The PDK used here is ASAP7 with modified .lib files: the timing, capacitance and power values were changed, while the .lef, .gds and wire RC files are unchanged. All results below are for the modified .lib, and differ from what the original PDK gives.

==> config.mk <==
export PLATFORM = asap7
export DESIGN_NAME = mc_control
export DESIGN_NICKNAME = d
export VERILOG_FILES = /design/src/rtl/mc_control_pkg.sv /design/src/rtl/mc_alu_decode.sv /design/src/rtl/mc_control.sv
export SDC_FILE = /design/constraint.sdc
export NUM_CORES = 1
export LEC_CHECK = 0
export ABC_AREA = 0
export BC_NLDM_LIB_FILES = /design/modified/asap7sc7p5t_AO_RVT_FF_nldm_211120.lib /design/modified/asap7sc7p5t_INVBUF_RVT_FF_nldm_220122.lib /design/modified/asap7sc7p5t_OA_RVT_FF_nldm_211120.lib /design/modified/asap7sc7p5t_SIMPLE_RVT_FF_nldm_211120.lib /design/modified/asap7sc7p5t_SEQ_RVT_FF_nldm_220123.lib
export BUFFER_PORTS_ARGS = -buffer_cell BUFx2_ASAP7_75t_R
export CAP_MARGIN = 20
export CORE_AREA = 1.2 1.2 8.5 8.7
export CORNER = BC
export CTS_CLUSTER_SIZE = 16
export DETAILED_ROUTE_END_ITERATION = 10
export DIE_AREA = 0 0 9.7 9.9
export PLACE_DENSITY = 0.69
export SLEW_MARGIN = 20
export SYNTH_ARGS = -nofsm -noshare
export SYNTH_HDL_FRONTEND = slang
export SYNTH_SLANG_ARGS = --single-unit
==> constraint.sdc <==
# times in ps, capacitances in fF
create_clock -name clk -period 200 [get_ports clk]
set_input_delay 0 -clock clk [delete_from_list [all_inputs] [get_ports clk]]
set_output_delay 0 -clock clk [all_outputs]
set_load 5 [all_outputs]
==> src/rtl/mc_control_pkg.sv <==
// Shared definitions for the multi-cycle controller and its ALU decoder.
// Build option: MC_CONTROL_JUMP_EN adds the JUMP and JR states.
package mc_control_pkg;

  typedef enum logic [3:0] {
    StFetch   = 4'd0,
    StDecode  = 4'd1,
    StMemAdr  = 4'd2,
    StMemRd   = 4'd3,
    StMemWb   = 4'd4,
    StMemWr   = 4'd5,
    StRtypeEx = 4'd6,
    StRtypeWb = 4'd7,
    StItypeEx = 4'd8,
    StItypeWb = 4'd9,
    StBranch  = 4'd10
`ifdef MC_CONTROL_JUMP_EN
    ,
    StJump    = 4'd11,
    StJr      = 4'd12
`endif
  } state_e;

  // Opcodes
  localparam logic [5:0] OpRtype = 6'b000000;
  localparam logic [5:0] OpLw    = 6'b100011;
  localparam logic [5:0] OpSw    = 6'b101011;
  localparam logic [5:0] OpBeq   = 6'b000100;
  localparam logic [5:0] OpAddi  = 6'b001000;
  localparam logic [5:0] OpAddiu = 6'b001001;
  localparam logic [5:0] OpAndi  = 6'b001100;
  localparam logic [5:0] OpOri   = 6'b001101;
  localparam logic [5:0] OpSlti  = 6'b001010;
  localparam logic [5:0] OpJ     = 6'b000010;

  // R-type function codes
  localparam logic [5:0] FnAdd  = 6'b100000;
  localparam logic [5:0] FnAddu = 6'b100001;
  localparam logic [5:0] FnSub  = 6'b100010;
  localparam logic [5:0] FnSubu = 6'b100011;
  localparam logic [5:0] FnAnd  = 6'b100100;
  localparam logic [5:0] FnOr   = 6'b100101;
  localparam logic [5:0] FnNor  = 6'b100111;
  localparam logic [5:0] FnSlt  = 6'b101010;
  localparam logic [5:0] FnSll  = 6'b000000;
  localparam logic [5:0] FnSrl  = 6'b000010;
  localparam logic [5:0] FnSra  = 6'b000011;
  localparam logic [5:0] FnJr   = 6'b001000;

  // ALU operation codes
  localparam logic [3:0] AluNone = 4'b0000;
  localparam logic [3:0] AluAdd  = 4'b0001;
  localparam logic [3:0] AluSub  = 4'b0010;
  localparam logic [3:0] AluAnd  = 4'b0011;
  localparam logic [3:0] AluOr   = 4'b0100;
  localparam logic [3:0] AluNor  = 4'b0101;
  localparam logic [3:0] AluSlt  = 4'b0110;
  localparam logic [3:0] AluSll  = 4'b0111;
  localparam logic [3:0] AluSrl  = 4'b1000;
  localparam logic [3:0] AluSra  = 4'b1001;

endpackage

==> src/rtl/mc_alu_decode.sv <==
// Combinational opcode/funct decoder: ALU op for R-type and I-type forms plus
// an instruction-legality flag. Honours MC_CONTROL_JUMP_EN for j/jr legality.
module mc_alu_decode
  import mc_control_pkg::*;
(
  input  logic [5:0] opcode_i,
  input  logic [5:0] funct_i,
  output logic [3:0] alu_r_o,
  output logic [3:0] alu_i_o,
  output logic       legal_o
);

  logic r_legal;

  // Decode funct and opcode into ALU ops and a legality flag.
  always_comb begin
    alu_r_o = AluNone;
    r_legal = 1'b1;
    case (funct_i)
      FnAdd, FnAddu: alu_r_o = AluAdd;
      FnSub, FnSubu: alu_r_o = AluSub;
      FnAnd:         alu_r_o = AluAnd;
      FnOr:          alu_r_o = AluOr;
      FnNor:         alu_r_o = AluNor;
      FnSlt:         alu_r_o = AluSlt;
      FnSll:         alu_r_o = AluSll;
      FnSrl:         alu_r_o = AluSrl;
      FnSra:         alu_r_o = AluSra;
`ifdef MC_CONTROL_JUMP_EN
      FnJr:          alu_r_o = AluNone;
`endif
      default:       r_legal = 1'b0;
    endcase

    alu_i_o = AluNone;
    legal_o = 1'b1;
    case (opcode_i)
      OpAddi, OpAddiu: alu_i_o = AluAdd;
      OpAndi:          alu_i_o = AluAnd;
      OpOri:           alu_i_o = AluOr;
      OpSlti:          alu_i_o = AluSlt;
      OpLw, OpSw, OpBeq: legal_o = 1'b1;
      OpRtype:         legal_o = r_legal;
`ifdef MC_CONTROL_JUMP_EN
      OpJ:             legal_o = 1'b1;
`endif
      default:         legal_o = 1'b0;
    endcase
  end

endmodule

==> src/rtl/mc_control.sv <==
// Multi-cycle MIPS-style controller: Moore FSM whose strobes are decoded from
// the state register (FETCH strobes additionally gated by mem_ready).
// Build option: MC_CONTROL_JUMP_EN enables the JUMP/JR states.
module mc_control
  import mc_control_pkg::*;
#(
  parameter int unsigned ALUOP_W       = 4,
  parameter int unsigned MEM_WAIT_EN_P = 1
) (
  input  logic               clk,
  input  logic               reset,
  input  logic [5:0]         opcode,
  input  logic [5:0]         funct,
  input  logic               mem_ready,
  output logic               PCWrite,
  output logic               PCWriteCond,
  output logic               IorD,
  output logic               MemRead,
  output logic               MemWrite,
  output logic               IRWrite,
  output logic               MemToReg,
  output logic               RegDst,
  output logic               RegWrite,
  output logic               ALUSrcA,
  output logic [1:0]         ALUSrcB,
  output logic [1:0]         PCSource,
  output logic [ALUOP_W-1:0] ALUOp,
  output logic [3:0]         state_o,
  output logic               illegal_o
);

  state_e     state_q;
  logic [5:0] opcode_q, funct_q;
  logic [5:0] dec_opcode, dec_funct;
  logic [3:0] alu_r, alu_i, alu;
  logic       legal, ready;

  assign ready = (MEM_WAIT_EN_P != 0) ? mem_ready : 1'b1;

  // In DECODE the live instruction is checked; elsewhere the latched copy drives ALUOp.
  assign dec_opcode = (state_q == StDecode) ? opcode : opcode_q;
  assign dec_funct  = (state_q == StDecode) ? funct  : funct_q;

  mc_alu_decode u_alu_decode (
    .opcode_i (dec_opcode),
    .funct_i  (dec_funct),
    .alu_r_o  (alu_r),
    .alu_i_o  (alu_i),
    .legal_o  (legal)
  );

  // State register, instruction latch and transitions.
  always_ff @(posedge clk or posedge reset) begin
    if (reset) begin
      state_q  <= StFetch;
      opcode_q <= '0;
      funct_q  <= '0;
    end else begin
      if (state_q == StDecode) begin
        opcode_q <= opcode;
        funct_q  <= funct;
      end
      unique case (state_q)
        StFetch:  if (ready) state_q <= StDecode;
        StDecode: begin
          if (!legal) begin
            state_q <= StFetch;
          end else begin
            case (opcode)
              OpLw, OpSw: state_q <= StMemAdr;
`ifdef MC_CONTROL_JUMP_EN
              OpRtype:    state_q <= (funct == FnJr) ? StJr : StRtypeEx;
              OpJ:        state_q <= StJump;
`else
              OpRtype:    state_q <= StRtypeEx;
`endif
              OpBeq:      state_q <= StBranch;
              OpAddi, OpAddiu, OpAndi, OpOri, OpSlti: state_q <= StItypeEx;
              default:    state_q <= StFetch;
            endcase
          end
        end
        StMemAdr:  state_q <= (opcode_q == OpSw) ? StMemWr : StMemRd;
        StMemRd:   if (ready) state_q <= StMemWb;
        StMemWr:   if (ready) state_q <= StFetch;
        StRtypeEx: state_q <= StRtypeWb;
        StItypeEx: state_q <= StItypeWb;
        default:   state_q <= StFetch;
      endcase
    end
  end

  // Output decode from the current state.
  always_comb begin
    PCWrite     = 1'b0;
    PCWriteCond = 1'b0;
    IorD        = 1'b0;
    MemRead     = 1'b0;
    MemWrite    = 1'b0;
    IRWrite     = 1'b0;
    MemToReg    = 1'b0;
    RegDst      = 1'b0;
    RegWrite    = 1'b0;
    ALUSrcA     = 1'b0;
    ALUSrcB     = 2'b00;
    PCSource    = 2'b00;
    alu         = AluNone;
    unique case (state_q)
      StFetch: begin
        MemRead = 1'b1;
        IRWrite = ready;
        PCWrite = ready;
        ALUSrcB = 2'b01;
        alu     = AluAdd;
      end
      StDecode: begin
        ALUSrcB = 2'b11;
        alu     = AluAdd;
      end
      StMemAdr: begin
        ALUSrcA = 1'b1;
        ALUSrcB = 2'b10;
        alu     = AluAdd;
      end
      StMemRd: begin
        MemRead = 1'b1;
        IorD    = 1'b1;
      end
      StMemWb: begin
        RegWrite = 1'b1;
        MemToReg = 1'b1;
      end
      StMemWr: begin
        MemWrite = 1'b1;
        IorD     = 1'b1;
      end
      StRtypeEx: begin
        ALUSrcA = 1'b1;
        alu     = alu_r;
      end
      StRtypeWb: begin
        RegWrite = 1'b1;
        RegDst   = 1'b1;
      end
      StItypeEx: begin
        ALUSrcA = 1'b1;
        ALUSrcB = 2'b10;
        alu     = alu_i;
      end
      StItypeWb: RegWrite = 1'b1;
      StBranch: begin
        ALUSrcA     = 1'b1;
        alu         = AluSub;
        PCWriteCond = 1'b1;
        PCSource    = 2'b01;
      end
`ifdef MC_CONTROL_JUMP_EN
      StJump: begin
        PCWrite  = 1'b1;
        PCSource = 2'b10;
      end
      StJr: begin
        PCWrite  = 1'b1;
        PCSource = 2'b11;
      end
`endif
      default: ;
    endcase
    ALUOp = ALUOP_W'(alu);
  end

  assign state_o   = state_q;
  assign illegal_o = (state_q == StDecode) && !legal;

endmodule
==> asap7_excerpts/config.mk <==
# Some lines of asap7/config.mk
# The design's config.mk overrides what is set with ?=.
export DONT_USE_CELLS          = *x1p*_ASAP7* *xp*_ASAP7*
export DONT_USE_CELLS          += SDF* ICG*
export IO_PLACER_H             ?= M4
export IO_PLACER_V             ?= M5
export MIN_ROUTING_LAYER       ?= M2
export MIN_CLK_ROUTING_LAYER   ?= M4
export MAX_ROUTING_LAYER       ?= M7
==> asap7_excerpts/tech.lef <==
# Some lines of asap7/lef/asap7_tech_1x_201209.lef
LAYER M2
  TYPE ROUTING ;
  DIRECTION HORIZONTAL ;
  WIDTH 0.018 ;
  PITCH 0.045 0.036 ;
END M2
LAYER M3
  TYPE ROUTING ;
  DIRECTION VERTICAL ;
  PITCH 0.036 ;
  WIDTH 0.018 ;
END M3
LAYER M4
  TYPE ROUTING ;
  DIRECTION HORIZONTAL ;
  PITCH 0.048 ;
  WIDTH 0.024 ;
END M4
LAYER M5
  TYPE ROUTING ;
  DIRECTION VERTICAL ;
  PITCH 0.048 ;
  WIDTH 0.024 ;
END M5
LAYER M6
  TYPE ROUTING ;
  DIRECTION HORIZONTAL ;
  PITCH 0.064 ;
  WIDTH 0.032 ;
END M6
LAYER M7
  TYPE ROUTING ;
  DIRECTION VERTICAL ;
  PITCH 0.064 ;
  WIDTH 0.032 ;
  TYPE ROUTING ;
  DIRECTION VERTICAL ;
END M7
# Some lines of asap7/lef/asap7sc7p5t_28_R_1x_220121a.lef
SITE asap7sc7p5t
  CLASS CORE ;
  SIZE 0.054 BY 0.270 ;
END asap7sc7p5t
==> asap7_excerpts/setRC.tcl <==
# Some lines of asap7/setRC.tcl
# kohm/um and fF/um, for estimates until the routed wires are extracted.
set_layer_rc -layer M2 -resistance 4.62311E-02 -capacitance 1.84542E-01
set_layer_rc -layer M3 -resistance 3.63251E-02 -capacitance 1.53955E-01
set_layer_rc -layer M4 -resistance 2.03083E-02 -capacitance 1.89434E-01
set_layer_rc -layer M5 -resistance 1.93005E-02 -capacitance 1.71593E-01
set_layer_rc -layer M6 -resistance 1.18619E-02 -capacitance 1.76146E-01
set_layer_rc -layer M7 -resistance 1.25311E-02 -capacitance 1.47030E-01
set_wire_rc -signal -resistance 3.23151E-02 -capacitance 1.73323E-01
set_wire_rc -clock -resistance 5.13971E-02 -capacitance 1.44549E-01
==> asap7_excerpts/modified/cells.lib <==
/* modified .lib (not the original values) */
/* An excerpt, not the whole library; the values are the modified ones that the flow read. It holds,
   for a selection of cell families, the type with the most total area after synthesis of run 1.
   Some cells of the worst setup path after layout of run 1 are included. Some of that path's arcs
   have their delay table, with only the index points near the path's slews and loads. The other
   tables are samples, cut to their first index points. All files have the units and conditions of
   the first. Everything else is left out. */
/* /design/modified/asap7sc7p5t_AO_RVT_FF_nldm_211120.lib (modified) */
library (asap7sc7p5t_AO_RVT_FF_nldm_211120) {
  delay_model : table_lookup;
  capacitive_load_unit (1,ff);
  leakage_power_unit : "1pW";
  time_unit : "1ps";
  voltage_unit : "1V";
  input_threshold_pct_fall : 50;
  input_threshold_pct_rise : 50;
  nom_voltage : 0.77;
  output_threshold_pct_fall : 50;
  output_threshold_pct_rise : 50;
  slew_lower_threshold_pct_fall : 10;
  slew_lower_threshold_pct_rise : 10;
  slew_upper_threshold_pct_fall : 90;
  slew_upper_threshold_pct_rise : 90;
  lu_table_template (delay_template_7x7_x1) {
    variable_1 : input_net_transition;
    variable_2 : total_output_net_capacitance;
  }
  power_lut_template (power_template_7x7_x1) {
    variable_1 : input_transition_time;
    variable_2 : total_output_net_capacitance;
  }
  cell (AO21x1_ASAP7_75t_R) {
    area : 0.08748;
    leakage_power () {
      value : 57.4106;
    }
    pin (Y) {
      direction : output;
      function : "(A1 * A2) + (B)";
      timing () {
        related_pin : "A1";
        timing_sense : positive_unate;
        timing_type : combinational;
        cell_fall (delay_template_7x7_x1) {
          index_1 ("5, 10");
          index_2 ("0.72, 1.44");
          values ( \
            "11.5483, 13.3173", \
            "12.7572, 14.5252" \
          );
        }
      }
      internal_power () {
        related_pin : "B";
        when : "(!A1 * !A2)";
        rise_power (power_template_7x7_x1) {
          index_1 ("5, 10");
          index_2 ("0.72, 1.44");
          values ( \
            "0.118335, 0.123902", \
            "0.112653, 0.117234" \
          );
        }
      }
    }
    pin (A1) {
      direction : input;
      capacitance : 0.595208;
    }
    pin (A2) {
      direction : input;
      capacitance : 0.608806;
    }
    pin (B) {
      direction : input;
      capacitance : 0.609084;
    }
  }
}
/* /design/modified/asap7sc7p5t_INVBUF_RVT_FF_nldm_220122.lib (modified) */
library (asap7sc7p5t_INVBUF_RVT_FF_nldm_211120) {
  lu_table_template (delay_template_7x7_x1) {
    variable_1 : input_net_transition;
    variable_2 : total_output_net_capacitance;
  }
  cell (BUFx2_ASAP7_75t_R) {
    area : 0.0729;
    leakage_power () {
      value : 78.2807;
    }
    pin (Y) {
      direction : output;
      function : "A";
    }
    pin (A) {
      direction : input;
      capacitance : 0.496256;
    }
  }
  cell (BUFx6f_ASAP7_75t_R) {
    area : 0.1458;
    pin (Y) {
      direction : output;
      function : "A";
      timing () {
        related_pin : "A";
        timing_sense : positive_unate;
        timing_type : combinational;
        cell_rise (delay_template_7x7_x1) {
          index_1 ("5, 10");
          index_2 ("2.88, 5.76");
          values ( \
            "13.3037, 15.3252", \
            "15.1787, 17.1899" \
          );
        }
      }
    }
    pin (A) {
      direction : input;
      capacitance : 1.14652;
    }
  }
  cell (INVx1_ASAP7_75t_R) {
    area : 0.04374;
    leakage_power () {
      value : 18.2651;
    }
    pin (Y) {
      direction : output;
      function : "!A";
      timing () {
        related_pin : "A";
        timing_sense : negative_unate;
        timing_type : combinational;
        cell_rise (delay_template_7x7_x1) {
          index_1 ("5, 10, 20");
          index_2 ("0.72, 1.44, 2.88");
          values ( \
            "3.80956, 5.2581, 8.09456", \
            "4.89367, 6.49158, 9.31527", \
            "6.42789, 8.5504, 11.895" \
          );
        }
      }
    }
    pin (A) {
      direction : input;
      capacitance : 0.799948;
    }
  }
}
/* /design/modified/asap7sc7p5t_OA_RVT_FF_nldm_211120.lib (modified) */
library (asap7sc7p5t_OA_RVT_FF_nldm_211120) {
  lu_table_template (delay_template_7x7_x1) {
    variable_1 : input_net_transition;
    variable_2 : total_output_net_capacitance;
  }
  cell (OA211x2_ASAP7_75t_R) {
    area : 0.11664;
    leakage_power () {
      value : 54.935;
    }
    pin (Y) {
      direction : output;
      function : "(A1 * B * C) + (A2 * B * C)";
      timing () {
        related_pin : "A2";
        timing_sense : positive_unate;
        timing_type : combinational;
        cell_fall (delay_template_7x7_x1) {
          index_1 ("5, 10, 20");
          index_2 ("1.44, 2.88, 5.76");
          values ( \
            "20.0357, 22.5532, 26.6443", \
            "21.2018, 23.7092, 27.8058", \
            "23.955, 26.4628, 30.5144" \
          );
        }
      }
    }
    pin (A1) {
      direction : input;
      capacitance : 0.519519;
    }
    pin (A2) {
      direction : input;
      capacitance : 0.547602;
    }
    pin (B) {
      direction : input;
      capacitance : 0.419536;
    }
    pin (C) {
      direction : input;
      capacitance : 0.429371;
    }
  }
}
/* /design/modified/asap7sc7p5t_SIMPLE_RVT_FF_nldm_211120.lib (modified) */
library (asap7sc7p5t_SIMPLE_RVT_FF_nldm_250407) {
  lu_table_template (delay_template_7x7) {
    variable_1 : input_net_transition;
    variable_2 : total_output_net_capacitance;
  }
  power_lut_template (power_template_7x7) {
    variable_1 : input_transition_time;
    variable_2 : total_output_net_capacitance;
  }
  cell (AND2x2_ASAP7_75t_R) {
    area : 0.08748;
    cell_leakage_power : 46.6086;
    leakage_power () {
      value : 46.6086;
    }
    pin (Y) {
      direction : output;
      function : "(A * B)";
      timing () {
        related_pin : "A";
        timing_sense : positive_unate;
        timing_type : combinational;
        cell_rise (delay_template_7x7) {
          index_1 ("5, 10, 20");
          index_2 ("1.44, 2.88, 5.76");
          values ( \
            "14.3666, 16.8266, 21.0701", \
            "15.3255, 17.7832, 22.0211", \
            "17.0369, 19.5076, 23.758" \
          );
        }
      }
      internal_power () {
        related_pin : "B";
        rise_power (power_template_7x7) {
          index_1 ("5, 10");
          index_2 ("1.44, 2.88, 5.76");
          values ( \
            "0.45043, 0.465471, 0.479949", \
            "0.443619, 0.456766, 0.472709" \
          );
        }
      }
    }
    pin (A) {
      direction : input;
      capacitance : 0.593803;
    }
    pin (B) {
      direction : input;
      capacitance : 0.605862;
    }
  }
  cell (NAND2x1_ASAP7_75t_R) {
    area : 0.08748;
    cell_leakage_power : 46.0044;
    leakage_power () {
      value : 46.0044;
    }
    pin (Y) {
      direction : output;
      function : "(!A) + (!B)";
      timing () {
        related_pin : "A";
        timing_sense : negative_unate;
        timing_type : combinational;
        cell_fall (delay_template_7x7) {
          index_1 ("20, 40");
          index_2 ("0.72, 1.44");
          values ( \
            "8.69973, 10.8896", \
            "10.1964, 12.9861" \
          );
        }
      }
    }
    pin (A) {
      direction : input;
      capacitance : 0.992662;
    }
    pin (B) {
      direction : input;
      capacitance : 0.994106;
    }
  }
  cell (NOR2x1_ASAP7_75t_R) {
    area : 0.08748;
    cell_leakage_power : 31.1936;
    leakage_power () {
      value : 31.1936;
    }
    pin (Y) {
      direction : output;
      function : "(!A * !B)";
      timing () {
        related_pin : "B";
        timing_sense : negative_unate;
        timing_type : combinational;
        cell_rise (delay_template_7x7) {
          index_1 ("5, 10");
          index_2 ("0.72, 1.44");
          values ( \
            "4.42005, 5.87218", \
            "5.43955, 6.97827" \
          );
        }
      }
    }
    pin (A) {
      direction : input;
      capacitance : 0.882446;
    }
    pin (B) {
      direction : input;
      capacitance : 0.894394;
    }
  }
  cell (OR4x1_ASAP7_75t_R) {
    area : 0.10206;
    pin (Y) {
      direction : output;
      function : "(A) + (B) + (C) + (D)";
      timing () {
        related_pin : "A";
        timing_sense : positive_unate;
        timing_type : combinational;
        cell_fall (delay_template_7x7) {
          index_1 ("5, 10");
          index_2 ("0.72, 1.44");
          values ( \
            "29.5117, 33.4216", \
            "30.9388, 34.8539" \
          );
        }
      }
    }
    pin (A) {
      direction : input;
      capacitance : 0.56496;
    }
    pin (B) {
      direction : input;
      capacitance : 0.527735;
    }
    pin (C) {
      direction : input;
      capacitance : 0.526607;
    }
    pin (D) {
      direction : input;
      capacitance : 0.542181;
    }
  }
  cell (OR5x1_ASAP7_75t_R) {
    area : 0.11664;
    cell_leakage_power : 41.1412;
    leakage_power () {
      value : 41.1412;
    }
    pin (Y) {
      direction : output;
      function : "(A) + (B) + (C) + (D) + (E)";
    }
    pin (A) {
      direction : input;
      capacitance : 0.487912;
    }
    pin (B) {
      direction : input;
      capacitance : 0.449331;
    }
    pin (C) {
      direction : input;
      capacitance : 0.447608;
    }
    pin (D) {
      direction : input;
      capacitance : 0.447957;
    }
    pin (E) {
      direction : input;
      capacitance : 0.483018;
    }
  }
  cell (TIEHIx1_ASAP7_75t_R) {
    area : 0.04374;
    cell_leakage_power : 0.510259;
    leakage_power () {
      value : 0.510259;
    }
    pin (H) {
      direction : output;
      function : "1";
    }
  }
  cell (XNOR2x2_ASAP7_75t_R) {
    area : 0.16038;
    cell_leakage_power : 123.492;
    leakage_power () {
      value : 123.492;
    }
    pin (Y) {
      direction : output;
      function : "(A * B) + (!A * !B)";
      timing () {
        related_pin : "A";
        timing_sense : non_unate;
        timing_type : combinational;
        cell_rise (delay_template_7x7) {
          index_1 ("5, 10");
          index_2 ("1.44, 2.88, 5.76");
          values ( \
            "18.8691, 20.9325, 24.6369", \
            "19.9205, 21.9888, 25.6895" \
          );
        }
      }
    }
    pin (A) {
      direction : input;
      capacitance : 0.995661;
    }
    pin (B) {
      direction : input;
      capacitance : 0.933193;
    }
  }
}
/* /design/modified/asap7sc7p5t_SEQ_RVT_FF_nldm_220123.lib (modified) */
library (asap7sc7p5t_SEQ_RVT_FF_nldm_220123) {
  lu_table_template (delay_template_7x7) {
    variable_1 : input_net_transition;
    variable_2 : total_output_net_capacitance;
  }
  power_lut_template (passive_power_template_7x1) {
    variable_1 : input_transition_time;
  }
  cell (DFFASRHQNx1_ASAP7_75t_R) {
    area : 0.37908;
    leakage_power () {
      value : 95.3355;
    }
    pin (QN) {
      direction : output;
      function : "IQN";
      timing () {
        related_pin : "CLK";
        timing_sense : non_unate;
        timing_type : rising_edge;
        cell_rise (delay_template_7x7) {
          index_1 ("10, 20, 40");
          index_2 ("2.88, 5.76");
          values ( \
            "40.1801, 48.3079", \
            "42.4545, 50.5849", \
            "45.7543, 53.8841" \
          );
        }
      }
    }
    pin (CLK) {
      direction : input;
      capacitance : 0.483026;
      internal_power () {
        when : "(!D * !RESETN * !SETN * !QN)";
        rise_power (passive_power_template_7x1) {
          index_1 ("5, 10, 20");
          values ( \
            "0.230805, 0.227465, 0.224231" \
          );
        }
      }
    }
    pin (D) {
      direction : input;
      capacitance : 0.598492;
    }
    pin (RESETN) {
      direction : input;
      capacitance : 0.770793;
    }
    pin (SETN) {
      direction : input;
      capacitance : 1.11788;
    }
    ff (IQN,IQNN) {
      clear : "!SETN";
      clocked_on : "CLK";
      next_state : "!D";
      preset : "!RESETN";
    }
  }
}
Results with the modified .lib:
# Word-level counts from Yosys, hierarchy flattened
# Index checks and enable logic that the tools add are counted.
# word_totals
ff_bits,16
in_bits,15
output_inout_bits,23
# op_classes
n_eq_ne,40
mux,25
reduce_logical,20
# ops
cell,count
6-bit == test (second input constant),13
6-bit by 4-bit == test with 1-bit output (second input constant),10
4-bit case mux with 9 select lines,1
4-bit case mux with 4 select lines,2
4-bit case mux with 7 select lines,1
6-bit zero test,3
4-bit by 3-bit == test with 1-bit output (second input constant),4
4-bit two-way mux,4
2-bit OR reduction,7
4-bit == test (second input constant),3
6-bit by 2-bit == test with 1-bit output (second input constant),2
6-bit by 3-bit == test with 1-bit output (second input constant),2
6-bit two-way mux,2
3-bit case mux with 4 select lines,1
1-bit two-way mux,11
11-bit OR reduction,1
4-bit by 2-bit == test with 1-bit output (second input constant),2
8-bit OR reduction,1
2-bit inequality test (second input constant),3
2-bit case mux with 3 select lines,1
3-bit OR reduction,2
5-bit OR reduction,1
4-bit by 1-bit == test with 1-bit output (second input constant),1
4-bit zero test,1
6 further kinds,6

# Logic depth before layout (Yosys ltp)
# Gate-level depths: netlist of run 1.
# logic_depth
word_depth,8
ltp_mapped,10
mapped_depth_nobuf,8

# Hierarchy
# Synthesis of run 1 repeated with hierarchy kept, for this count alone.
# unflattened
cells_unflattened,182
area_unflattened_um2,20.776
# by_module_without_submodules
mod,n_inst,cells_per_inst,area_each_um2,seq_area_each_um2
mc_control,1,129,16.242,6.065
mc_alu_decode,1,53,4.534,0.000

# Worst setup path after synthesis of run 1
# OpenSTA, ideal clock, no wires.
# synth_timing
path_kind,register -> register
start,reg state_q[3] (netlist: state_o[3])
end,reg state_q[1] (netlist: state_o[1])
arrival_ps,220.1
required_time_ps,195.5
setup_slack_ps,-24.6
path_stages_with_launch,10
path_buffers,2
period_less_slack_ps,224.6
path_cell_list,DFFASRHQNx1 BUFx6f INVx4 OR3x2 BUFx6f AO21x2 OA211x2 OR4x1 AO21x1 AO32x1
# synth_between
elab_chain_len,8
elab_cells_between_ends,39
classes_between,27 x eq/ne; 6 x mux; 6 x reduce/logical
# synth_rtl
item,line_no,text
start: declaration,mc_control.sv:32,state_e state_q;
start signal: assignment,mc_control.sv:55,state_q <= StFetch;
start signal: assignment,mc_control.sv:64,StFetch: if (ready) state_q <= StDecode;
start signal: assignment,mc_control.sv:67,state_q <= StFetch;
4-bit by 1-bit == test with 1-bit output,"mc_control.sv:41, mc_control.sv:42, mc_control.sv:63",
6-bit two-way mux,mc_control.sv:42,assign dec_funct = (state_q == StDecode) ? funct : funct_q;
"6-bit == test, or another cell as far along",mc_alu_decode.sv:19,case (funct_i)
11-bit OR reduction (no line),n/a,
1-bit two-way mux,mc_alu_decode.sv:19,
1-bit case mux with 2 select lines,mc_alu_decode.sv:37,case (opcode_i)
4-bit two-way mux,mc_control.sv:66,if (!legal) begin
4-bit case mux with 7 select lines,mc_control.sv:63,unique case (state_q)
# Parallel ways exist; a longest one is shown, timed or not.
# A chain may end at the register's enable or synchronous reset.

# Worst setup path in the final report of run 1
# layout_timing
start,reg state_q[1] (netlist: state_o[1])
end,out illegal_o
# layout_between
elab_chain_len,8
elab_cells_between_ends,29
classes_between,19 x eq/ne; 4 x mux; 6 x reduce/logical
# layout_rtl
item,line_no,text
4-bit by 1-bit == test with 1-bit output *,"mc_control.sv:41, mc_control.sv:42, mc_control.sv:173",
6-bit two-way mux,mc_control.sv:42,
"6-bit == test, or another cell as far along",mc_alu_decode.sv:19,
11-bit OR reduction (no line),n/a,
1-bit two-way mux,mc_alu_decode.sv:19,
1-bit case mux with 2 select lines,mc_alu_decode.sv:37,
1-bit zero test,mc_control.sv:173,assign illegal_o = (state_q == StDecode) && !legal;
1-bit logical AND *,mc_control.sv:173,
end: declaration,mc_control.sv:29,output logic illegal_o
# Every way passes the cells marked *; elsewhere a longest branch is shown, timed or not.

# Use of the excerpt's cells after synthesis of run 1
# synth_cells_by_type
cell_type,count,total_area_um2
DFFASRHQNx1,16,6.065
AO21x1,24,2.100
AND2x2,17,1.487
INVx1,34,1.487
OA211x2,9,1.050
BUFx2,14,1.021
NAND2x1,10,0.875
NOR2x1,7,0.612
OR5x1,3,0.350
BUFx6f,2,0.292
OR4x1,2,0.204
XNOR2x2,1,0.160
TIEHIx1,1,0.044
other types (17),66,6.940
total,206,22.686

# Cell delays on the worst setup path of the routed design of run 1
# With extracted wires. A load is pins plus wire; the timer also models wire resistance, so a delay can differ from the table's value at that load.
# layout_launch
path_kind,register -> output
launch_clock_arrival_ps,40.6
# layout_path_arcs
cell_type,arc,edge_in_out,input_wire_delay_ps,input_slew_ps,fanout,load_cap_fF,cell_delay_ps
DFFASRHQNx1,CLK to QN,rise to rise,0.0,28.8,4,3.08,44.4
NAND2x1,A to Y,rise to fall,0.2,24.3,2,1.44,11.3
OR3x2,C to Y,fall to fall,0.1,14.7,8,7.42,48.6
BUFx3,A to Y,fall to fall,0.8,35.9,2,1.82,24.9
AO21x1,A1 to Y,fall to fall,0.1,9.0,2,1.29,13.9
OA211x2,A2 to Y,fall to fall,0.1,8.0,1,1.00,19.9
OR4x1,A to Y,fall to fall,0.1,9.0,1,0.83,31.2
AO21x2,A2 to Y,fall to fall,0.1,14.0,2,1.87,16.1
NOR2x1,B to Y,fall to rise,0.2,7.6,1,1.20,5.9
BUFx6f,A to Y,rise to rise,0.1,8.0,1,5.21,15.8
# layout_path_end
arrival_ps,275.1
required_time_ps,200.0
setup_slack_ps,-75.1

Results with the modified .lib:
==> metrics.txt, run 1 <==
# TYPE chip_impl_metric gauge
chip_impl_metric{name="drt-total-wl",unit="um"} 606
chip_impl_metric{name="height_of_the_die",unit="um"} 9.90
chip_impl_metric{name="routed_via_density",unit=""} 6.39
chip_impl_metric{name="min_cycle_time_layout",unit="ps"} 275
chip_impl_metric{name="number_of_buffer_cells_added_on_primary_ports",unit=""} 36
chip_impl_info{name="final_cell_mix",value="BUFx3 (43), BUFx2 (36), INVx1 (33), BUFx6f (23), AO21x1 (20)"} 1
chip_impl_metric{name="layout.nets",unit=""} 324
chip_impl_info{name="synthTopCellsByArea",value="DFFASRHQNx1 (27%), AO21x1 (9.3%), AND2x2 (6.6%), INVx1 (6.6%), AND4x1 (5.8%)"} 1
chip_impl_info{name="worstPathCellList",value="NAND2x1 -> OR3x2 -> BUFx3 -> AO21x1 -> OA211x2 -> OR4x1 -> AO21x2 -> NOR2x1 -> BUFx6f"} 1
chip_impl_metric{name="layout-area-overhead-vs-synth",unit="%"} 49.8
chip_impl_metric{name="data_required_critical_path",unit="ps"} 200
chip_impl_metric{name="post_route_cells_drive_above_1_share",unit="%"} 49.7
chip_impl_metric{name="worstPathBufferInverterCount",unit=""} 2
chip_impl_metric{name="sequentialPowerShare",unit="%"} 15.6
chip_impl_info{name="cell_family_with_the_largest_share_of_critical_path_delay",value="simple AND/OR/NAND/NOR gates"} 1
chip_impl_metric{name="syn_area",unit="um^2"} 22.7
chip_impl_metric{name="cts_max_path_buffers",unit=""} 2
chip_impl_metric{name="design.portCount",unit=""} 38
chip_impl_metric{name="numCtsBuffers",unit=""} 3
chip_impl_metric{name="cp_max_fo",unit=""} 8
chip_impl_metric{name="pre_cts_slack",unit="ps"} -31.0
chip_impl_metric{name="clkSinkCount",unit=""} 16
chip_impl_metric{name="fin_crit_sh",unit="%"} 138
chip_impl_metric{name="dr.pass1.iters",unit=""} 4
chip_impl_metric{name="drt_first_iter_violations",unit=""} 50
chip_impl_metric{name="gp_congestion",unit=""} 0.569
chip_impl_info{name="crit_path_end_kind",value="primary output"} 1
chip_impl_metric{name="drc_violation_count_after_routing",unit=""} 0
chip_impl_metric{name="floorplan.rows",unit=""} 27
chip_impl_metric{name="worstSkewPairLatency",unit="ps"} 41
chip_impl_metric{name="timing.clock.skew",unit="ps"} 3.84
chip_impl_metric{name="power_density",unit="mW/mm^2"} 34300
chip_impl_info{name="cts_tree",value="built"} 1
chip_impl_info{name="outcome",value="finished with violations"} 1
chip_impl_metric{name="gr-usage-all-layers",unit="%"} 7.55
chip_impl_metric{name="wire_length_of_the_first_global_routing_pass",unit="um"} 971
chip_impl_metric{name="postRouteAntennaNets",unit=""} 0
chip_impl_metric{name="diodes",unit=""} 0
chip_impl_metric{name="peakVddDrop",unit="V"} 0.00657
chip_impl_info{name="critical-path-slowest-cell",value="OR3x2"} 1
chip_impl_metric{name="place_inst",unit=""} 341
chip_impl_info{name="worst_setup_path_start_kind",value="register"} 1
chip_impl_metric{name="path_clk_slew",unit="ps"} 29
chip_impl_info{name="cts-root-buf",value="BUFx2"} 1
chip_impl_info{name="kind_of_critical_path",value="reg -> out"} 1
chip_impl_metric{name="number_of_global_route_vias_before_repair",unit=""} 2246
chip_impl_metric{name="dp_hpwl",unit="um"} 471
chip_impl_metric{name="die_width",unit="um"} 9.70
chip_impl_metric{name="max_slew.worst_pin.slew",unit="ps"} 78.4
chip_impl_info{name="yosys.area.top_type",value="DFFASRHQNx1"} 1
chip_impl_metric{name="synth_seq_cells",unit=""} 16
chip_impl_metric{name="power.internal",unit="mW"} 0.574
chip_impl_metric{name="combinational_share_of_power",unit="%"} 79.2
chip_impl_info{name="mostFrequentLayoutCell",value="BUFx3"} 1
chip_impl_metric{name="start_util",unit="%"} 43.0
chip_impl_metric{name="post-route-worst-setup-slack",unit="ps"} -75.1
chip_impl_metric{name="num_vias",unit=""} 2313
chip_impl_info{name="holdCritPathClass",value="in -> reg"} 1
chip_impl_metric{name="die-area",unit="um^2"} 96.0
chip_impl_metric{name="clock_tree.htree_level_count",unit=""} 1
chip_impl_metric{name="count_of_max_cap_constraint_violations",unit=""} 0
chip_impl_metric{name="instances_no_fill",unit=""} 362
chip_impl_metric{name="pwr-share-clk",unit="%"} 5.2
chip_impl_metric{name="power.share.switching",unit="%"} 50.8
chip_impl_metric{name="post_synthesis_instance_total",unit=""} 206
chip_impl_info{name="violations",value="setup timing"} 1
chip_impl_metric{name="yosysWarnings",unit=""} 1
chip_impl_metric{name="synthesis.area_per_instance",unit="um^2"} 0.110
chip_impl_info{name="rsz0062_at_grt",value="true"} 1
chip_impl_metric{name="worst-endpoint-arrival",unit="ps"} 275
chip_impl_metric{name="p_switching",unit="mW"} 0.592
chip_impl_metric{name="hold_violations",unit=""} 0
chip_impl_metric{name="synth_largest_type_area_fraction",unit="%"} 26.7
chip_impl_metric{name="synth_cell_types",unit=""} 30
chip_impl_metric{name="design.core.area",unit="um^2"} 52.8
chip_impl_metric{name="part_of_the_yosys_area_used_for_sequential_elements",unit="%"} 26.7
chip_impl_metric{name="max_clock_freq",unit="MHz"} 3640
chip_impl_metric{name="finalSetupViolCount",unit=""} 9
chip_impl_metric{name="route.detailed.wl_per_inst",unit="um"} 1.67
chip_impl_metric{name="critPathMaxStageDelay",unit="ps"} 49
chip_impl_metric{name="maxSlewViolCount",unit=""} 0
chip_impl_metric{name="overflow",unit=""} 0
chip_impl_metric{name="grt_start_max_net_pins",unit=""} 17
chip_impl_metric{name="maxSlewHeadroom",unit="%"} 75.5
chip_impl_metric{name="cellLeakagePower",unit="nW"} 16.7
chip_impl_metric{name="fillCellCount",unit=""} 309
-- synthesized netlist by cell type --
library cell and n:
TIEHIx1 1, NOR2x1 7, OA21x2 8, OR4x1 2
DFFASRHQNx1 16, BUFx6f 2, AOI211x1 1, OR2x2 2
AO22x1 2, OAI21x1 3, OR5x1 3, AO21x1 24
BUFx2 14, AND2x2 17, OA211x2 9, OR3x2 1
AND4x1 13, BUFx3 1, INVx1 34, AND3x1 15
NAND2x1 10, OA33x2 1, AOI21x1 1, AND5x1 5
AO221x1 3, INVx4 1, XNOR2x2 1, AO32x1 7
AO21x2 1, TIELOx1 1
-- worst paths after layout --
check	start	end	depth (start not counted)	slack, ps
worst max-delay path	state_o[1]$_DFFE_PP0P_	illegal_o	9	-75
min in group asynchronous	reset	opcode_q[3]$_DFF_PP0_	4	7
worst min register to register	funct_q[4]$_DFF_PP0_	funct_q[4]$_DFF_PP0_	1	38
max in group asynchronous	reset	funct_q[3]$_DFF_PP0_	4	177
worst max register to register	state_o[1]$_DFFE_PP0P_	state_o[1]$_DFFE_PP0P_	9	-44
worst min-delay path	opcode[4]	state_o[2]$_DFFE_PP0P_	4	0.7
-- kinds of logic after synthesis --
group                     after synthesis  share of synthesized area, %
AOI/OAI and AO/OA                      60                          28.1
DFF                                    16                          26.7
and+or+nand+nor                        75                          31.0
buffers and inverters                  52                          13.1
other                                   2                         0.386
xor gates and xnor gates                1                         0.707
-- worst min-delay path: cells and delay by family --
kind	cells	cell delay, ps
AND/OR/NAND/NOR	2	26
AO/OA/AOI/OAI	1	14
buffers and inverters	1	14
-- layer usage --
| layer | part of all wire (%) | track usage, % | wire length [um] |
|---|---|---|---|
| M6 | 0 | 0 | 0 |
| M2 | 33 | 14.9 | 200 |
| M4 | 7.8 | 1.64 | 47 |
| M3 | 55 | 17.5 | 336 |
| M5 | 3.5 | 2.22 | 21 |
| M7 | 0 | 0 | 0 |
-- what timing repair did --
item / in CTS / in global routing
gates resized for setup: 28 / 32
endpoints found under the setup margin: 10 / 16
setup buffers: 5 / 4
hold buffers: 9 / 0
pin swaps: 4 / 12
endpoints found under the hold margin: 21 / 0
-- final cells by class --
type                    count  area, um^2  share of cell area, %
tie cells                  17       0.744                   2.19
inverters                  35        1.62                   4.76
clock buffers               4       0.335                  0.987
repair buffers            100        9.78                   28.8
multi-input cells         136        13.9                   40.8
well taps                  54        1.57                   4.63
flip-flops and latches     16        6.07                   17.8
-- power groups by stage --
stage | clock network (mW) | logic (mW) | registers (mW)
global route | 0.0639 | 0.961 | 0.186
floorplan | 0 | 0.606 | 0.175
finish | 0.0608 | 0.924 | 0.182
detailed placement | 0 | 0.815 | 0.184
CTS | 0.0607 | 0.871 | 0.181
global placement | 0 | 0.810 | 0.184
-- flip-flops by register name, indices dropped and copies added, names as in the netlist --
name,count
opcode_q,6
state_o,4
funct_q,6
-- metrics by stage --
stage          hold slack [ps]  util (%)  TNS (ps)  area (um^2)  total power [mW]
2_1_floorplan             1.52         -     -92.3         23.5             0.780
3_3_place_gp              21.8      57.7      -160         30.4             0.994
3_5_place_dp              21.7      57.7      -177         30.4             0.999
4_1_cts                   1.80      62.1      -391         32.8              1.11
5_1_grt                   1.78      64.4      -491         34.0              1.21
6_report                 0.674      64.4      -419         34.0              1.17
Power figures use the tool's default switching activity.
==> inputs of run 2 (changes only) <==
--- a/config.mk
+++ b/config.mk
@@ -5,15 +5,15 @@
 export SDC_FILE = /design/constraint.sdc
 export NUM_CORES = 1
 export LEC_CHECK = 0
-export ABC_AREA = 0
+export ABC_AREA = 1
 export BC_NLDM_LIB_FILES = /design/modified/asap7sc7p5t_AO_RVT_FF_nldm_211120.lib /design/modified/asap7sc7p5t_INVBUF_RVT_FF_nldm_220122.lib /design/modified/asap7sc7p5t_OA_RVT_FF_nldm_211120.lib /design/modified/asap7sc7p5t_SIMPLE_RVT_FF_nldm_211120.lib /design/modified/asap7sc7p5t_SEQ_RVT_FF_nldm_220123.lib
 export BUFFER_PORTS_ARGS = -buffer_cell BUFx2_ASAP7_75t_R
 export CAP_MARGIN = 20
-export CORE_AREA = 1.2 1.2 8.5 8.7
+export CORE_AREA = 1.2 1.2 9.3 9.5
 export CORNER = BC
 export CTS_CLUSTER_SIZE = 16
 export DETAILED_ROUTE_END_ITERATION = 10
-export DIE_AREA = 0 0 9.7 9.9
+export DIE_AREA = 0 0 10.5 10.7
 export PLACE_DENSITY = 0.69
 export SLEW_MARGIN = 20
 export SYNTH_ARGS = -nofsm -noshare
Results with the modified .lib:
==> run 2 against run 1 <==
  * The run still ends with setup timing unresolved
  * Critical path depth is 3 higher
  * Sequential power is 5% higher
  * Combinational power is 43% higher
  * Maximum frequency is 15% higher
  * Hold slack better by 0.93 ps
  * Global-route usage is 0.75 points lower
  * Clock-buffer cell count stayed put
  * Critical path type unchanged
  * Setup slack better by 35 ps
  * Core utilization is 3.7 points lower
  * Register-to-register slack better by 31 ps
  * Clock skew is 0.82 ps lower
==> metrics.txt, run 2 <==
# TYPE chip_impl_metric gauge
chip_impl_info{name="outcome",value="finished with violations"} 1
chip_impl_info{name="violations",value="setup timing"} 1
chip_impl_metric{name="worst-endpoint-arrival",unit="ps"} 240
chip_impl_metric{name="worstSkewPairLatency",unit="ps"} 39
chip_impl_metric{name="path_clk_slew",unit="ps"} 26
chip_impl_metric{name="dp_hpwl",unit="um"} 478
chip_impl_metric{name="yosysWarnings",unit=""} 1
chip_impl_metric{name="num_vias",unit=""} 2222
chip_impl_metric{name="data_required_critical_path",unit="ps"} 200
chip_impl_metric{name="cellLeakagePower",unit="nW"} 16.7
chip_impl_metric{name="routed_via_density",unit=""} 5.49
chip_impl_metric{name="max_clock_freq",unit="MHz"} 4170
chip_impl_metric{name="route.detailed.wl_per_inst",unit="um"} 1.46
chip_impl_metric{name="power.share.switching",unit="%"} 59.5
chip_impl_metric{name="post_synthesis_instance_total",unit=""} 240
chip_impl_metric{name="layout-area-overhead-vs-synth",unit="%"} 38.7
chip_impl_metric{name="diodes",unit=""} 0
chip_impl_metric{name="layout.nets",unit=""} 361
chip_impl_metric{name="worstPathBufferInverterCount",unit=""} 3
chip_impl_metric{name="start_util",unit="%"} 43.8
chip_impl_metric{name="min_cycle_time_layout",unit="ps"} 240
chip_impl_metric{name="floorplan.rows",unit=""} 30
chip_impl_metric{name="drc_violation_count_after_routing",unit=""} 0
chip_impl_metric{name="timing.clock.skew",unit="ps"} 3.02
chip_impl_metric{name="cts_max_path_buffers",unit=""} 2
chip_impl_metric{name="gp_congestion",unit=""} 0.581
chip_impl_metric{name="overflow",unit=""} 0
chip_impl_metric{name="design.portCount",unit=""} 38
chip_impl_metric{name="post-route-worst-setup-slack",unit="ps"} -39.9
chip_impl_metric{name="height_of_the_die",unit="um"} 10.7
chip_impl_metric{name="pwr-share-clk",unit="%"} 3.8
chip_impl_metric{name="p_switching",unit="mW"} 0.933
chip_impl_info{name="rsz0062_at_grt",value="true"} 1
chip_impl_metric{name="combinational_share_of_power",unit="%"} 84.0
chip_impl_metric{name="design.core.area",unit="um^2"} 65.2
chip_impl_metric{name="number_of_global_route_vias_before_repair",unit=""} 2248
chip_impl_metric{name="post_route_cells_drive_above_1_share",unit="%"} 48.1
chip_impl_info{name="worstPathCellList",value="NAND2x2 -> BUFx6f -> NOR3x2 -> NOR2x2 -> NOR2x2 -> NAND2x2 -> NOR2x1 -> NAND2x1 -> AOI21x1 -> INVx2 -> AND3x4 -> BUFx6f"} 1
chip_impl_metric{name="fin_crit_sh",unit="%"} 120
chip_impl_metric{name="finalSetupViolCount",unit=""} 8
chip_impl_metric{name="drt_first_iter_violations",unit=""} 24
chip_impl_metric{name="pre_cts_slack",unit="ps"} -3.92
chip_impl_metric{name="die_width",unit="um"} 10.5
chip_impl_metric{name="gr-usage-all-layers",unit="%"} 6.80
chip_impl_metric{name="power.internal",unit="mW"} 0.635
chip_impl_info{name="cts_tree",value="built"} 1
chip_impl_info{name="synthTopCellsByArea",value="DFFASRHQNx1 (21%), NOR2x1 (13%), NOR2x2 (11%), AOI21x1 (9.8%), NOR3x1 (9.6%)"} 1
chip_impl_metric{name="syn_area",unit="um^2"} 28.5
chip_impl_metric{name="synth_seq_cells",unit=""} 16
chip_impl_metric{name="max_slew.worst_pin.slew",unit="ps"} 74.5
chip_impl_info{name="cts-root-buf",value="BUFx2"} 1
chip_impl_metric{name="count_of_max_cap_constraint_violations",unit=""} 0
chip_impl_metric{name="synthesis.area_per_instance",unit="um^2"} 0.119
chip_impl_metric{name="die-area",unit="um^2"} 112
chip_impl_metric{name="clock_tree.htree_level_count",unit=""} 1
chip_impl_metric{name="synth_largest_type_area_fraction",unit="%"} 21.2
chip_impl_metric{name="dr.pass1.iters",unit=""} 2
chip_impl_info{name="worst_setup_path_start_kind",value="register"} 1
chip_impl_metric{name="postRouteAntennaNets",unit=""} 0
chip_impl_metric{name="part_of_the_yosys_area_used_for_sequential_elements",unit="%"} 21.2
chip_impl_metric{name="numCtsBuffers",unit=""} 3
chip_impl_metric{name="number_of_buffer_cells_added_on_primary_ports",unit=""} 36
chip_impl_metric{name="wire_length_of_the_first_global_routing_pass",unit="mm"} 1.00
chip_impl_metric{name="clkSinkCount",unit=""} 16
chip_impl_info{name="yosys.area.top_type",value="DFFASRHQNx1"} 1
chip_impl_info{name="critical-path-slowest-cell",value="DFFASRHQNx1"} 1
chip_impl_metric{name="drt-total-wl",unit="um"} 591
chip_impl_metric{name="critPathMaxStageDelay",unit="ps"} 52
chip_impl_info{name="synth_flop_cell",value="DFFASRHQNx1"} 1
chip_impl_metric{name="grt_start_max_net_pins",unit=""} 17
chip_impl_metric{name="power_density",unit="mW/mm^2"} 39600
chip_impl_metric{name="hold_violations",unit=""} 0
chip_impl_info{name="holdCritPathClass",value="in -> reg"} 1
chip_impl_metric{name="cp_max_fo",unit=""} 4
chip_impl_metric{name="maxSlewHeadroom",unit="%"} 76.7
chip_impl_info{name="crit_path_end_kind",value="primary output"} 1
chip_impl_metric{name="total_power",unit="mW"} 1.57
chip_impl_metric{name="async_flop_share",unit="%"} 100
chip_impl_metric{name="sequentialPowerShare",unit="%"} 12.2
chip_impl_info{name="final_cell_mix",value="INVx1 (46), BUFx2 (46), BUFx3 (36), NOR2x1 (35), NOR2x2 (28)"} 1
chip_impl_metric{name="peakVddDrop",unit="V"} 0.00851
chip_impl_metric{name="maxSlewViolCount",unit=""} 0
chip_impl_metric{name="setup_total_negative_slack",unit="ps"} -192
chip_impl_info{name="synth_top_cells_by_count",value="INVx1 (47), NOR2x1 (42), AOI21x1 (24), NOR2x2 (21), NOR3x1 (17)"} 1
chip_impl_info{name="post-synth-top-count-cell",value="INVx1"} 1
chip_impl_metric{name="synth_cell_types",unit=""} 33
chip_impl_info{name="kind_of_critical_path",value="reg -> out"} 1
chip_impl_info{name="cell_family_with_the_largest_share_of_critical_path_delay",value="simple AND/OR/NAND/NOR gates"} 1
-- run 2: what timing repair did --
item / 4_1_cts / 5_1_grt
hold endpoints to repair: 27 / 0
pin swaps: 9 / 9
resized for setup: 25 / 15
gates cloned: 1 / 0
hold buffers: 15 / 0
setup endpoints to repair: 8 / 10
setup buffers: 10 / 4
-- run 2: kinds of logic (layout without fill, tap and decap cells) --
logic type,Yosys count,after routing,synth area share (%)
and+or+nand+nor,112,112,46.2
other,2,17,0.306
AOI/OAI and AO/OA,43,43,17.8
buffers and inverters,67,157,14.5
DFF,16,16,21.2
-- run 2: power by group through the flow --
stage	clock network (mW)	logic, mW	registers [mW]
floorplan	0	0.993	0.189
global placement	0	1.17	0.193
detailed placement	0	1.18	0.194
CTS	0.0598	1.27	0.191
global route	0.0636	1.39	0.196
finish	0.0589	1.32	0.191
-- run 2: cell type report --
cell class                      count  area [um^2]
Clock buffer                        4        0.335
Fill cell                         372         25.6
Inverter                           57         2.71
Multi-Input combinational cell    155         19.2
Sequential cell                    16         6.07
Tap cell                           60         1.75
Tie cell                           17        0.744
Timing Repair Buffer               96         8.82
-- run 2: layer usage --
| layer | vias up | wire length, um | global-route usage [%] | share of wire, % |
|---|---|---|---|---|
| M2 | 1176 | 228 | 14.6 | 39 |
| M4 | 21 | 36 | 1.51 | 6.1 |
| M7 | - | 0 | 0 | 0 |
| M6 | 0 | 0 | 0 | 0 |
| M1 | 928 | - | - | - |
| M3 | 97 | 308 | 14.7 | 52 |
| M5 | 0 | 17 | 1.86 | 2.9 |
-- run 2: stage by stage --
stage / instance area (um^2) / util (%) / cells / hold slack [ps]
after floorplan: 29.3 / - / 255 / 3.20
after global placement: 35.2 / 54.0 / 372 / 21.8
after detailed placement: 35.2 / 54.0 / 372 / 21.8
after CTS: 38.5 / 59.1 / 401 / 1.16
after global routing: 39.6 / 60.8 / 405 / 0.385
final: 39.6 / 60.8 / 405 / 1.60
-- run 2: worst paths after layout --
check                                  startpoint                     end  slack, ps  cells after the start
hold reg to reg              funct_q[0]$_DFF_PP0_    funct_q[0]$_DFF_PP0_         40                      3
min in group asynchronous                   reset   opcode_q[5]$_DFF_PP0_          6                      4
max in group asynchronous                   reset  state_o[0]$_DFFE_PP0P_        178                      4
hold / removal                          opcode[1]   opcode_q[1]$_DFF_PP0_          2                      6
setup / recovery           state_o[2]$_DFFE_PP0P_               illegal_o        -40                     12
setup reg to reg           state_o[2]$_DFFE_PP0P_  state_o[2]$_DFFE_PP0P_        -12                     15
-- run 2: worst reg2reg max path: cells and delay by family, from the launching register on --
family | cells | stage delay, ps
flip-flops | 1 | 52
buffers and inverters | 5 | 56
AO/OA/AOI/OAI | 2 | 17
AND/OR/NAND/NOR | 8 | 79
